`src/rtl/ppi_pkg.sv`:
```
// ============================================================================
//  Module      : ppi_pkg
//  Description : Shared types and helpers for the polyphase output commutator.
//  Revision    : 1.0 - initial release
// ============================================================================
`default_nettype none

package ppi_pkg;

    typedef enum logic [0:0] {
        ST_IDLE  = 1'b0,
        ST_SHIFT = 1'b1
    } ppi_state_t;

    // Phase counter width: clog2 with a floor of one bit
    function automatic int ppi_cnt_width(input int n);
        return (n > 2) ? $clog2(n) : 1;
    endfunction

endpackage

`default_nettype wire

```
`src/rtl/ppi_phase_counter.sv`:
```
// ============================================================================
//  Module      : ppi_phase_counter
//  Description : Saturating phase counter 0..N-1 with clear and terminal flag.
//  Revision    : 1.0 - initial release
// ============================================================================
`default_nettype none

module ppi_phase_counter
    import ppi_pkg::*;
#(
    parameter  int gp_nr_phases = 4,
    localparam int c_cnt_w      = ppi_cnt_width(gp_nr_phases)
) (
    input  logic               i_clk,
    input  logic               i_rst,
    input  logic               i_clr,
    input  logic               i_inc,
    output logic [c_cnt_w-1:0] o_count,
    output logic               o_last
);

    localparam logic [c_cnt_w-1:0] c_last = c_cnt_w'(gp_nr_phases - 1);

    logic [c_cnt_w-1:0] r_count;
    logic               w_last;

    assign w_last = (r_count == c_last);

    // Holds at the terminal count so non-power-of-2 N never reaches illegal codes
    always_ff @(posedge i_clk) begin
        if (i_rst) begin
            r_count <= '0;
        end else if (i_clr) begin
            r_count <= '0;
        end else if (i_inc && !w_last) begin
            r_count <= r_count + 1'b1;
        end
    end

    assign o_count = r_count;
    assign o_last  = w_last;

endmodule

`default_nettype wire

```
`src/rtl/ppi_output_commutator.sv`:
```
// ============================================================================
//  Module      : ppi_output_commutator
//  Description : Captures N polyphase branch samples and serialises them at
//                the output rate. Optional overrun flag: PPI_OUT_OVERRUN_EN.
//  Revision    : 1.0 - initial release
// ============================================================================
`default_nettype none

module ppi_output_commutator
    import ppi_pkg::*;
#(
    parameter  int gp_data_width = 8,
    parameter  int gp_nr_phases  = 4,
    localparam int c_phase_w     = ppi_cnt_width(gp_nr_phases)
) (
    input  logic                                  i_clk,
    input  logic                                  i_rst,
    input  logic                                  i_ena,
    input  logic                                  i_load,
    input  logic [gp_nr_phases*gp_data_width-1:0] i_data,
    output logic [gp_data_width-1:0]              o_data,
    output logic                                  o_valid,
    output logic [c_phase_w-1:0]                  o_phase,
    output logic                                  o_burst_done,
    output logic                                  o_overrun
);

    ppi_state_t                              r_state;
    ppi_state_t                              w_state_next;
    logic [gp_nr_phases*gp_data_width-1:0]   r_buf;
    logic [gp_data_width-1:0]                r_data;
    logic                                    r_valid;
    logic                                    r_burst_done;
    logic [gp_data_width-1:0]                w_next_slice;
    logic [c_phase_w-1:0]                    w_phase;
    logic                                    w_last;
    logic                                    w_in_shift;
    logic                                    w_accept;
    logic                                    w_advance;
    logic                                    w_term;

    assign w_in_shift = (r_state == ST_SHIFT);
    // A new load is only taken when the previous burst is on its final phase
    assign w_accept   = i_ena && i_load && (!w_in_shift || w_last);
    assign w_advance  = i_ena && w_in_shift && !w_accept && !w_last;
    assign w_term     = i_ena && w_in_shift && w_last;

    ppi_phase_counter #(
        .gp_nr_phases (gp_nr_phases)
    ) u_phase_counter (
        .i_clk   (i_clk),
        .i_rst   (i_rst),
        .i_clr   (w_accept),
        .i_inc   (w_advance),
        .o_count (w_phase),
        .o_last  (w_last)
    );

    always_ff @(posedge i_clk) begin
        if (i_rst) begin
            r_state <= ST_IDLE;
        end else begin
            r_state <= w_state_next;
        end
    end

    always_comb begin
        w_state_next = r_state;
        if (w_accept) begin
            w_state_next = ST_SHIFT;
        end else if (w_term) begin
            w_state_next = ST_IDLE;
        end
    end

    // Buffer slice for the phase following the current one
    always_comb begin
        w_next_slice = '0;
        for (int k = 1; k < gp_nr_phases; k++) begin
            if (w_phase == c_phase_w'(k - 1)) begin
                w_next_slice = r_buf[k*gp_data_width +: gp_data_width];
            end
        end
    end

    always_ff @(posedge i_clk) begin
        if (i_rst) begin
            r_buf        <= '0;
            r_data       <= '0;
            r_valid      <= 1'b0;
            r_burst_done <= 1'b0;
        end else if (i_ena) begin
            if (w_accept) begin
                r_buf   <= i_data;
                r_data  <= i_data[gp_data_width-1:0];
                r_valid <= 1'b1;
            end else if (w_advance) begin
                r_data  <= w_next_slice;
            end else if (w_term) begin
                r_valid <= 1'b0;
            end
            if (w_term) begin
                r_burst_done <= 1'b1;
            end
        end
    end

`ifdef PPI_OUT_OVERRUN_EN
    logic r_overrun;

    always_ff @(posedge i_clk) begin
        if (i_rst) begin
            r_overrun <= 1'b0;
        end else if (i_ena && i_load && w_in_shift && !w_last) begin
            r_overrun <= 1'b1;
        end
    end

    assign o_overrun = r_overrun;
`else
    assign o_overrun = 1'b0;
`endif

    assign o_data       = r_data;
    assign o_valid      = r_valid;
    assign o_phase      = w_phase;
    assign o_burst_done = r_burst_done;

endmodule

`default_nettype wire

```
`config.mk`:
```
export PLATFORM = asap7
export DESIGN_NAME = ppi_output_commutator
export DESIGN_NICKNAME = d
export VERILOG_FILES = /design/src/rtl/ppi_pkg.sv /design/src/rtl/ppi_phase_counter.sv /design/src/rtl/ppi_output_commutator.sv
export SDC_FILE = /design/constraint.sdc
export NUM_CORES = 1
export LEC_CHECK = 0
export ABC_AREA = 0
export BUFFER_PORTS_ARGS = -buffer_cell BUFx2_ASAP7_75t_R
export CAP_MARGIN = 20
export CORE_UTILIZATION = 53
export CORNER = TC
export DETAILED_ROUTE_END_ITERATION = 10
export PLACE_DENSITY = 0.77
export SLEW_MARGIN = 10
export SYNTH_ARGS = -nofsm -noshare
export SYNTH_HDL_FRONTEND = slang
export SYNTH_HIERARCHICAL = 1
export SYNTH_MINIMUM_KEEP_SIZE = 0
export SYNTH_SLANG_ARGS = --single-unit
```
`constraint.sdc`:
```
# times in ps, capacitances in fF
create_clock -name i_clk -period 350 [get_ports i_clk]
set_clock_uncertainty 15 [all_clocks]
set_input_delay 52.5 -clock i_clk [delete_from_list [all_inputs] [get_ports i_clk]]
set_output_delay 52.5 -clock i_clk [all_outputs]
set_load 1 [all_outputs]
```
---- Word level (Yosys, flattened, before mapping) ----
Cells that the tools add are included.
cells by class
  mux-type cells .......................... 9
  equal/unequal tests ..................... 4
  reductions and logical operators ........ 19
  add/subtract/negate cells ............... 1
operators by type and width
  cell                   number
  $mux W8                5
  $logic_and A1 B1 Y1    7
  $reduce_and A2 Y1      3
  $eq A2 B2 Y1 const B   2
  $mux W1                4
  $reduce_bool A2 Y1     2
  $logic_not A1 Y1       3
  $reduce_and A3 Y1      1
  $add A2 B1 Y2 const B  1
  $eq A2 B1 Y1 const B   1
  $logic_not A2 Y1       1
  $ne A2 B2 Y1 const B   1
  $reduce_or A2 Y1       1
  $logic_or A1 B1 Y1     1
word-level totals
  output and inout port bits .............. 13
  logic and storage cells ................. 39
  bits of input ports ..................... 36
  register bits after elaboration ......... 45

---- Depth between registers and ports, before layout ----
Gate-level depths: netlist of run 1.
  word-level depth ........................ 8
  gate-level depth with buffers ........... 9
  mapped depth without buffers ............ 6

---- Modules after synthesis ----
The synthesis of run 1 kept the hierarchy.
modules (own cells, without submodules)
  module                 cells each  times used  area each (µm²)  seq. area each (µm²)
  ppi_output_commutator  181         1           23.241           9.914
  ppi_phase_counter      11          1           1.312            0.583

---- Worst setup path after synthesis of run 1 ----
No wires, ideal clock.
  path kind ............................... register to register
  start point ............................. reg u_phase_counter.r_count[1] (netlist: u_phase_counter/o_count[1])
  end point ............................... reg u_phase_counter.r_count[0] (netlist: u_phase_counter/o_count[0])
  data arrival time ....................... 253.9 ps
  required time ........................... 314.8 ps
  stages on the path, launching flop included .. 10
  setup time .............................. 20.2 ps
  clock period less this slack ............ 289.1 ps
  path slack .............................. 60.9 ps
  cells stage by stage .................... DFFHQNx1 NOR2x1 NOR2x1 OR2x2 BUFx12f INVx5 BUFx12f BUFx4f NOR2x1 OA211x2
between the ends
  cells in the longest elaborated chain, start to end .. 7
  elaborated cells on any way between the ends .. 9
  classes of those cells .................. eq/ne (1); reduce/logical (8)
RTL lines
  what                               line                         text
  start, declared                    ppi_phase_counter.sv:24      logic [c_cnt_w-1:0] r_count;
  start signal, assigned             ppi_phase_counter.sv:36      r_count <= r_count + 1'b1;
  $eq A2 B2 Y1 *                     ppi_phase_counter.sv:27      assign w_last = (r_count == c_last);
  named net w_last                   ppi_output_commutator.sv:36  logic w_last;
  $logic_or A1 B1 Y1 *               ppi_output_commutator.sv:44  assign w_accept = i_ena && i_load && (!w_in_shift || w_last);
  $logic_and A1 B1 Y1 *              ppi_output_commutator.sv:44
  named net w_accept                 ppi_output_commutator.sv:38  logic w_accept;
  $logic_not A1 Y1                   ppi_output_commutator.sv:45  assign w_advance = i_ena && w_in_shift && !w_accept && !w_last;
  $logic_and A1 B1 Y1 (2 in series)  ppi_output_commutator.sv:45
  $logic_and A1 B1 Y1                ppi_phase_counter.sv:35      end else if (i_inc && !w_last) begin
The timed path passes the listed nets; every way through them passes the cells marked *.
A chain may end at the register's enable or synchronous reset.

---- Final worst setup path of run 1 ----
  start point ............................. reg u_phase_counter.r_count[1] (netlist: u_phase_counter/o_count[1])
  end point ............................... reg r_data[1] (netlist: o_data[1])
between the ends
  cells in the longest elaborated chain, start to end .. 8
  elaborated cells on any way between the ends .. 17
  classes of those cells .................. eq/ne (3); mux (5); reduce/logical (9)
RTL lines
  what                               line                         text
  $eq A2 B2 Y1 *                     ppi_phase_counter.sv:27
  named net w_last                   ppi_output_commutator.sv:36
  $logic_or A1 B1 Y1                 ppi_output_commutator.sv:44
  $logic_and A1 B1 Y1                ppi_output_commutator.sv:44
  $logic_not A1 Y1                   ppi_output_commutator.sv:45
  $logic_and A1 B1 Y1 (2 in series)  ppi_output_commutator.sv:45
  $reduce_bool A2 Y1 (no line)       n/a
  $reduce_and A2 Y1 (no line)        n/a
  end signal, assigned               ppi_output_commutator.sv:95  r_data <= i_data[gp_data_width-1:0];
  end signal, assigned               ppi_output_commutator.sv:98  r_data <= w_next_slice;
  end, declared                      ppi_output_commutator.sv:31  logic [gp_data_width-1:0] r_data;
The timed path passes the listed nets; every way through them passes the cells marked *. The select of a mux whose other input is x is not followed.

==> summary.txt, run 1 <==
Status
  • Status: complete, no violations

STA
  • Min cycle time layout: 301 ps
  • Final period util: 86.1%
  • Count of final setup violators: 0
  • RSZ-0062 raised after global routing: false
  • Final worst setup slack: 48.7 ps
  • Max Fclk: 3320 MHz
  • Slew margin rel.: 71.9%
  • Slew Limit Fails: 0
  • Setup TNS: 0 ps
  • Endpoints failing hold: 0
  • Tightest Pin Transition: 89.8 ps

Synth
  • Sequential share of the synthesized area: 42.8%
  • Mapped Cells: 192
  • Synthesized area: 24.6 sq um
  • Yosys reg bits: 36
  • Yosys warnings: 33
  • Syn_nets: 228
  • Syn Area/Cell: 0.128 sq um
  • Distinct cells, synth: 23

CTS
  • Clock Sinks: 36
  • CTS tree: done
  • Worst-path clk slew: 29 ps
  • CTS Hold Bufs: 1
  • Worst-Skew Late Latency: 50 ps
  • Clk buf depth: 2
  • CTS H-tree depth: 2
  • Inserted Clock Buffers: 5
  • Clock root cell: BUFx2
  • Postcts setup bufs: 0
  • CTS resizes: 0

Route
  • Initial drt markers: 50
  • Via density: 6.63
  • M3 wire len: 205 um
  • DR DRC count: 0
  • Final ANT Viol Nets: 0
  • M4 wire len: 50 um
  • Pre-Repair DR Iteration Count: 4
  • M2 WL: 180 um
  • Final WL: 462 um
  • Post-DR wirelength/cell: 1.63 um
  • Routed via count: 1882

Placed design
  • DP HPWL: 352 um
  • Setup Slack @ Placement: 55.9 ps
  • # port buffers: 47
  • RD Place Congestion: 0.509

Global routing
  • Overall track demand over capacity in global routing: 7.81%
  • Congestion Overflow GR: 0
  • Number of global-route vias before repair: 1886
  • Global-route wire length before repair: 785 um
  • Largest net degree at the start of global routing: 25

Floorplan
  • Die W: 8.81 um
  • Die height: 8.81 um
  • Core area: 43.7 sq um
  • Die area: 77.5 sq um
  • Cell Rows: 24
  • I/O pin count: 49
  • Initial Utilization: 56.1%

Cells and area
  • Most frequent cells in the layout: BUFx2, DFFHQNx1, INVx1
  • Nets: 274
  • Commonest non-fill, non-tap cell in the layout: BUFx2
  • Area Overhead vs Synth: 17.0%
  • Layout cell share with drive strength beyond 1: 40.3%
  • Ant. Diodes: 0

Critical path
  • Critical-path cell with the highest stage delay: DFFHQNx1
  • Crit-path max FO: 24
  • Critical Path Source Type: flip-flop
  • Required @ worst endpoint: 383 ps
  • Max incr delay on CP: 70 ps
  • CP Class: flip-flop to flip-flop
  • Cell Chain, Critical Path: NOR2x1 -> NOR2x1 -> OR2x2 -> INVx5 -> AO221x1 -> AO32x1
  • Most used cell, CP: NOR2x1
  • Arr. time, crit path: 334 ps
  • Crit end category: flip-flop

Pwr
  • Leakage: 24.7 nW
  • Peak supply drop: 1710 uV
  • Pwr Density: 7940 nW/um^2

Flow run
  • Max Cap Viol: 0

Worst hold path
  • Hold Crit Class: input port to flip-flop
## flip-flops by register name, indices dropped and copies added (netlist names)
name	cells
o_burst_done	1
o_data	8
r_buf	24
r_state	1
u_phase_counter/o_count	2
## path summary, 6_finish.rpt
kind                               from   endpoint  slack (ps)  cells after the start
max reg2reg  u_phase_counter/o_count[1]  o_data[1]          49                      6
min reg2reg                   o_data[4]  o_data[4]          48                      2
max          u_phase_counter/o_count[1]  o_data[1]          49                      6
min                          i_data[28]  r_buf[28]          15                      2
## power by group
group,switching (mW),internal (mW)
combinational,0.0203,0.0237
clock,0.0352,0.0148
sequential,0.00342,0.131
total,0.0590,0.169
## logic make-up after synthesis
family | Yosys count | synth area share, %
DFF | 36 | 42.8
other | 1 | 0.178
and+or+nand+nor | 50 | 18.1
buffers and inverters | 46 | 12.2
AOI/OAI and AO/OA | 59 | 26.8
## worst max-delay path: cells and delay by family, from the launching register on
family                 cells  cell delay (ps)
AND/OR/NAND/NOR            3              104
buffers and inverters      1               34
AO/OA/AOI/OAI              2               70
flip-flops                 1               70
## cells in the mapped netlist
| cell type | count | area share, % |
|---|---|---|
| AND2x2 | 3 | 1.1 |
| AND3x1 | 5 | 1.8 |
| AO21x1 | 14 | 5.0 |
| AO221x1 | 5 | 3.0 |
| AO32x1 | 8 | 3.8 |
| AOI21x1 | 1 | 0.48 |
| BUFx12f | 2 | 2.1 |
| BUFx2 | 9 | 2.7 |
| BUFx4f | 1 | 0.48 |
| BUFx6f | 1 | 0.59 |
| DFFHQNx1 | 36 | 43 |
| INVx1 | 31 | 5.5 |
| INVx4 | 1 | 0.36 |
| INVx5 | 1 | 0.42 |
| NAND2x1 | 12 | 4.3 |
| NAND2x2 | 1 | 0.59 |
| NOR2x1 | 8 | 2.9 |
| OA211x2 | 28 | 13 |
| OA21x2 | 2 | 0.83 |
| OAI21x1 | 1 | 0.48 |
| OR2x2 | 2 | 0.71 |
| OR3x1 | 19 | 6.8 |
| TIELOx1 | 1 | 0.18 |
## through the flow
stage                     area, sq um  util [%]  cells  total power, mW  hold slack, ps
after detailed placement         28.3      64.7    278            0.183            48.6
after floorplan                  24.6         -    192            0.174            32.2
after global placement           28.3      64.7    278            0.182            48.2
after global routing             28.7      65.7    284            0.235            11.1
final                            28.7      65.7    284            0.228            15.1
after CTS                        28.7      65.7    284            0.229            13.4
## layer usage
layer  up-vias  track usage [%]  share of wire (%)
M5           0             4.26                5.8
M4          26             3.16                 11
M7           -                0                  0
M1         753                -                  -
M6           0                0                  0
M2         980             16.8                 39
M3         123             14.2                 44
## cell type report
type,count,area (sq um)
multi-input combinational,109,11.0
timing repair buffer,52,3.85
fill,242,15.0
clock buffer,5,0.365
sequential,36,10.5
inverter,33,1.55
tap,48,1.40
tie,1,0.0437
Power figures use the tool's default switching activity.
==> run 2, diff against run 1 <==
--- a/config.mk
+++ b/config.mk
@@ -8,6 +8,7 @@
 export ABC_AREA = 0
 export BUFFER_PORTS_ARGS = -buffer_cell BUFx2_ASAP7_75t_R
 export CAP_MARGIN = 20
+export CORE_MARGIN = 1.2
 export CORE_UTILIZATION = 53
 export CORNER = TC
 export DETAILED_ROUTE_END_ITERATION = 10
==> constraint.sdc (replaced) <==
# times in ps, capacitances in fF
create_clock -name i_clk -period 295 [get_ports i_clk]
set_clock_uncertainty 15 [all_clocks]
set_input_delay 44.25 -clock i_clk [delete_from_list [all_inputs] [get_ports i_clk]]
set_output_delay 44.25 -clock i_clk [all_outputs]
set_load 1 [all_outputs]
==> run 2 against run 1 <==
  * Via count decreased by 0.27%
  * Cell count increased by 1.4%
  * Critical endpoint is now o_data[0]
  * Largest cell class unchanged
  * Global-route usage down 0.52 points
  * Flip-flop and latch count unchanged
  * Critical path type unchanged
  * Sequential power rose by 19%
  * Clock-buffer cell count is 2 higher
  * Fmax rose by 6.1%
  * Utilization increased by 1.0 points
  * Non-clock buffer count is 1 higher
  * Hold slack worse by 11 ps
  * Routed wire length is 7.4% higher
==> summary.txt, run 2 (synthesized netlist as in run 1, its figures left out) <==
Status
  • Status: complete, no violations

Route
  • Initial drt markers: 44 (-12%)
  • Final ANT Viol Nets: 0 (unchanged)
  • M4 wire len: 48 um (-4.0%)
  • M2 WL: 192 um (+6.7%)
  • Via density: 6.52 (-1.7%)
  • M3 wire len: 234 um (+14%)
  • Post-DR wirelength/cell: 1.72 um (+5.9%)
  • Pre-Repair DR Iteration Count: 3 (-1)
  • Routed via count: 1877 (-0.27%)
  • Final WL: 496 um (+7.4%)
  • DR DRC count: 0 (unchanged)

CTS
  • Clk buf depth: 2 (unchanged)
  • Worst-path clk slew: 33 ps (+4 ps)
  • CTS H-tree depth: 2 (unchanged)
  • CTS Hold Bufs: 1 (unchanged)
  • Worst-Skew Late Latency: 51 ps (about the same)
  • CTS resizes: 0 (unchanged)
  • Inserted Clock Buffers: 5 (unchanged)
  • Clock Sinks: 36 (unchanged)
  • Postcts setup bufs: 0 (unchanged)
  • Clock root cell: BUFx2
  • CTS tree: done

Global routing
  • Global-route wire length before repair: 815 um (+3.8%)
  • Largest net degree at the start of global routing: 25 (unchanged)
  • Overall track demand over capacity in global routing: 7.29% (-0.52 points)
  • Congestion Overflow GR: 0 (unchanged)
  • Number of global-route vias before repair: 1864 (-1.2%)

Critical path
  • Crit end category: flip-flop
  • Cell Chain, Critical Path: NOR2x1 -> NOR2x1 -> BUFx3 -> OA21x2 -> NOR2x1 -> AO32x1
  • CP Class: flip-flop to flip-flop
  • Crit. path cell count: 6 (unchanged)
  • Critical Path Source Type: flip-flop
  • CP bufs+invs: 1 (unchanged)
  • Crit-path max FO: 24 (unchanged)
  • CP endpoint: o_data[0]
  • Max incr delay on CP: 70 ps (about the same)
  • Reg2reg path depth: 6 (unchanged)
  • Crit path max-delay family: simple AND/OR/NAND/NOR gates
  • Most used cell, CP: NOR2x1
  • Crit Reg-Reg Startpoint: u_phase_counter/o_count[1]
  • Arr. time, crit path: 309 ps (-25 ps)
  • Reg2Reg Setup Slack: 11 ps (-38 ps)
  • Required @ worst endpoint: 321 ps (-62 ps)
  • Worst r2r dst: o_data[0]
  • CP Launch Point: u_phase_counter/o_count[1]
  • Critical-path cell with the highest stage delay: DFFHQNx1

STA
  • Max Fclk: 3520 MHz (+6.1%)
  • RSZ-0062 raised after global routing: false
  • Setup TNS: 0 ps (unchanged)
  • Count of final setup violators: 0 (unchanged)
  • Final period util: 96.2% (+10 points)
  • Tightest Pin Transition: 59.5 ps (-30.4 ps)
  • Slew margin rel.: 81.4% (+9.5 points)
  • Slew Limit Fails: 0 (unchanged)
  • Min cycle time layout: 284 ps (-17.4 ps)
  • Endpoints failing hold: 0 (unchanged)

Placed design
  • Placed inst area: 28.4 sq um (+0.31%)
  • RD Place Congestion: 0.534 (+4.8%)
  • # port buffers: 47 (unchanged)
  • DP HPWL: 378 um (+7.6%)

Cells and area
  • Area Overhead vs Synth: 18.8%
  • Commonest non-fill, non-tap cell in the layout: BUFx2
  • Filler cells: 246 (+1.7%)
  • Ant. Diodes: 0 (unchanged)
  • Most frequent cells in the layout: BUFx2, DFFHQNx1, INVx1
  • Nets: 275 (+0.36%)
  • Largest Register: r_buf
  • Fin area: 29.2 sq um (+1.5%)
  • Largest register FFs: 24 (unchanged)
  • Layout cell share with drive strength beyond 1: 41.3% (+1.0 points)

Pwr
  • Leakage: 25.3 nW (+2.4%)
  • Peak supply drop: 2670 uV (+56%)
  • Pwr Density: 10100 nW/um^2 (+27%)

Floorplan
  • Die area: 84.8 sq um (+9.3%)
  • Die height: 9.21 um (+4.5%)
  • Die W: 9.21 um (+4.5%)
  • I/O pin count: 49 (unchanged)
  • Initial Utilization: 56.1% (unchanged)
  • Cell Rows: 24 (unchanged)
  • Core area: 43.7 sq um (unchanged)

Worst hold path
  • Worst hold path stage count: 2 (unchanged)
  • Hold Crit Class: input port to flip-flop

Flow run
  • Max Cap Viol: 0 (unchanged)
==> run 2: routing by layer <==
metal / global-route usage [%] / vias up / part of all wire [%]
M1: - / 758 / -
M2: 15.8 / 982 / 39
M3: 13.6 / 115 / 47
M4: 3.59 / 22 / 9.7
M5: 2.65 / 0 / 4.2
M6: 0 / 0 / 0
M7: 0 / - / 0
==> run 2: worst reg2reg max path: stages (launching register included) <==
cell      delay (ps)
DFFHQNx1          70
NOR2x1            29
NOR2x1            20
BUFx3             40
OA21x2            38
NOR2x1            26
AO32x1            35
==> run 2: stage by stage <==
step | util [%] | std cells | setup WS (ps) | hold WS (ps) | total power [mW]
2_1_floorplan | - | 192 | 5.88 | 24.0 | 0.206
3_3_place_gp | 64.9 | 279 | 25.9 | 48.0 | 0.216
3_5_place_dp | 64.9 | 279 | 14.1 | 48.8 | 0.218
4_1_cts | 66.7 | 288 | 13.6 | 2.97 | 0.296
5_1_grt | 66.7 | 288 | 1.65 | 0.415 | 0.303
6_report | 66.7 | 288 | 11.1 | 3.96 | 0.295
==> run 2: how the worst min path moves through the flow <==
stage	start	to	slack (ps)
after global placement	o_data[3]	o_data[3]	48
final	i_data[15]	r_buf[15]	4
after detailed placement	o_data[3]	o_data[3]	49
after CTS	i_data[15]	r_buf[15]	3
after global routing	i_data[15]	r_buf[15]	0.4
after floorplan	i_rst	r_state	24
==> run 2: layout make-up <==
cell class | instances | area [sq um] | area share [%]
clock buffers | 7 | 0.642 | 2.20
clock inverters | 1 | 0.0729 | 0.250
inverters | 33 | 1.55 | 5.30
multi-input cells | 109 | 11.0 | 37.8
flip-flops and latches | 36 | 10.5 | 36.0
well taps | 48 | 1.40 | 4.80
tie cells | 1 | 0.0437 | 0.150
repair buffers | 53 | 3.94 | 13.5
==> run 2: power by group <==
part	internal (mW)	leakage, nW	switching (mW)
Clock	0.0361	0.793	0.0473
Combinational	0.0284	16.4	0.0246
Sequential	0.155	8.04	0.00409
Total	0.219	25.3	0.0759
==> run 3, diff against run 2 <==
--- a/config.mk
+++ b/config.mk
@@ -8,12 +8,12 @@
 export ABC_AREA = 0
 export BUFFER_PORTS_ARGS = -buffer_cell BUFx2_ASAP7_75t_R
 export CAP_MARGIN = 20
+export CORE_ASPECT_RATIO = 1.5
 export CORE_MARGIN = 1.2
 export CORE_UTILIZATION = 53
 export CORNER = TC
 export DETAILED_ROUTE_END_ITERATION = 10
 export PLACE_DENSITY = 0.77
-export SLEW_MARGIN = 10
 export SYNTH_ARGS = -nofsm -noshare
 export SYNTH_HDL_FRONTEND = slang
 export SYNTH_HIERARCHICAL = 1
==> run 3 against run 2 <==
  * Clock-buffer cell count grew 1
  * First-iteration DRC count is the same
  * Combinational power is essentially flat
  * Fmax grew 2.2%
  * Global-route usage is essentially flat
  * Via count shrank 2.9%
  * Hold slack gained 0.60 ps
  * Register-to-register slack gained 6 ps
  * Design area grew 1.1%
  * Sequential share of layout area shrank 0.39 points
  * Power shrank 2.9%
  * Largest cell class unchanged
  * Largest power group unchanged
  * Highest routed layer unchanged
==> summary.txt, run 3 (synthesized netlist as in run 1, its figures left out) <==
Status
  • Status: complete, no violations

Cells and area
  • Multi-input gate area: 11.0 sq um (unchanged)
  • Ant. Diodes: 0 (unchanged)
  • Filler cells: 270 (+9.8%)
  • Fin area: 29.5 sq um (+1.1%)
  • Commonest non-fill, non-tap cell in the layout: BUFx2
  • Register area: 10.5 sq um (unchanged)
  • Most frequent cells in the layout: BUFx2, DFFHQNx1, INVx1
  • Layout cell share with drive strength beyond 1: 41.3% (unchanged)
  • Area Overhead vs Synth: 20.1%
  • Nets: 275 (unchanged)
  • Largest Register: r_buf
  • Largest register FFs: 24 (unchanged)

CTS
  • Clock root cell: BUFx2
  • Clk buf depth: 2 (unchanged)
  • CTS tree: done
  • Worst-path clk slew: 31 ps (-2 ps)
  • Inserted Clock Buffers: 5 (unchanged)
  • Postcts setup bufs: 0 (unchanged)
  • CTS Hold Bufs: 1 (unchanged)
  • Clock Sinks: 36 (unchanged)
  • CTS resizes: 0 (unchanged)
  • CTS H-tree depth: 2 (unchanged)
  • Worst-Skew Late Latency: 52 ps (about the same)

STA
  • Max Fclk: 3600 MHz (+2.2%)
  • Min cycle time layout: 278 ps (-6.18 ps)
  • Tightest Pin Transition: 90.5 ps (+31.1 ps)
  • Post-Route Hold Slack: 4.56 ps (+0.599 ps)
  • Setup TNS: 0 ps (unchanged)
  • Slew Limit Fails: 0 (unchanged)
  • RSZ-0062 raised after global routing: false
  • Slew margin rel.: 71.7% (-9.7 points)
  • Final period util: 94.1% (-2.1 points)
  • Count of final setup violators: 0 (unchanged)
  • Endpoints failing hold: 0 (unchanged)

Route
  • Initial drt markers: 44 (unchanged)
  • Post-DR wirelength/cell: 1.57 um (-8.6%)
  • Pre-Repair DR Iteration Count: 4 (+1)
  • Via density: 6.07 (-6.8%)
  • Final WL: 472 um (-4.8%)
  • DR DRC count: 0 (unchanged)
  • Routed via count: 1822 (-2.9%)
  • Final ANT Viol Nets: 0 (unchanged)

Critical path
  • Arr. time, crit path: 302 ps (-7 ps)
  • Crit Reg-Reg Startpoint: u_phase_counter/o_count[1]
  • Crit end category: flip-flop
  • Crit-path max FO: 24 (unchanged)
  • Reg2Reg Setup Slack: 17 ps (+6 ps)
  • CP Class: flip-flop to flip-flop
  • Reg2reg path depth: 6 (unchanged)
  • Worst r2r dst: o_data[7]
  • Critical Path Source Type: flip-flop
  • Required @ worst endpoint: 320 ps (about the same)

Floorplan
  • Core area: 44.6 sq um (+2.0%)
  • Initial Utilization: 55.0% (-1.1 points)
  • Cell Rows: 30 (+25%)
  • Die height: 10.7 um (+17%)
  • Die area: 85.4 sq um (+0.80%)
  • I/O pin count: 49 (unchanged)
  • Die W: 7.96 um (-14%)

Worst hold path
  • Hold Crit Start: i_data[11]
  • WHS Endpoint: r_buf[11]
  • Worst hold path stage count: 2 (unchanged)
  • Hold Crit Class: input port to flip-flop

Placed design
  • Placed inst area: 28.8 sq um (+1.4%)
  • RD Place Congestion: 0.493 (-7.7%)
  • DP HPWL: 364 um (-3.7%)
  • # port buffers: 47 (unchanged)

Pwr
  • Peak supply drop: 3800 uV (+42%)
  • Leakage: 25.2 nW (-0.14%)
  • Tot Pwr: 0.287 mW (-2.9%)
  • Pwr Density: 9730 nW/um^2 (-3.9%)

Global routing
  • Number of global-route vias before repair: 1759 (-5.6%)
  • Overall track demand over capacity in global routing: 7.28% (-0.010 points)
  • Congestion Overflow GR: 0 (unchanged)
  • Largest net degree at the start of global routing: 25 (unchanged)
  • Global-route wire length before repair: 791 um (-2.9%)

Flow run
  • Max Cap Viol: 0 (unchanged)
-- run 3: how the worst max path moves through the flow --
| stage | from | to | slack (ps) | cells past startpoint |
|---|---|---|---|---|
| 2_1_floorplan | u_phase_counter/o_count[1] | u_phase_counter/o_count[0] | 6 | 9 |
| 4_1_cts | u_phase_counter/o_count[1] | o_data[7] | 19 | 6 |
| 3_3_place_gp | u_phase_counter/o_count[1] | o_data[1] | 24 | 6 |
| 3_5_place_dp | u_phase_counter/o_count[1] | o_data[7] | 19 | 6 |
| 5_1_grt | u_phase_counter/o_count[1] | o_data[7] | 8 | 6 |
| 6_report | u_phase_counter/o_count[1] | o_data[7] | 17 | 6 |
-- run 3: cell type report --
cell class | count | area share [%]
multi-input cells | 109 | 37.4
repair buffers | 53 | 13.6
well taps | 60 | 5.93
flip-flops and latches | 36 | 35.6
inverters | 33 | 5.24
tie cells | 1 | 0.148
clock buffers | 8 | 2.13
-- run 3: routing by layer --
| metal | track usage (%) | vias to the layer above | wire length (um) |
|---|---|---|---|
| M1 | - | 758 | - |
| M2 | 15.0 | 940 | 169 |
| M3 | 13.8 | 102 | 219 |
| M4 | 3.82 | 22 | 60 |
| M5 | 3.15 | 0 | 21 |
| M6 | 0 | 0 | 0 |
| M7 | 0 | - | 0 |
-- run 3: worst max-delay path, cell delays in order, from the launching register on --
cell and delay, ps:
DFFHQNx1 69, NOR2x1 29, NOR2x1 18, BUFx3 39
OA21x2 35, NOR2x1 25, AO32x1 34
-- run 3: where the power goes --
group	switching [mW]	internal, mW
clock	0.0452	0.0300
combinational	0.0241	0.0286
sequential	0.00404	0.155
-- run 3: per-stage QoR --
stage / instances / utilization (%) / setup slack, ps
after CTS: 300 / 66.1 / 19.0
after global routing: 300 / 66.1 / 8.22
after detailed placement: 291 / 64.5 / 18.9
final: 300 / 66.1 / 17.3
after global placement: 291 / 64.5 / 23.8
after floorplan: 192 / - / 5.88
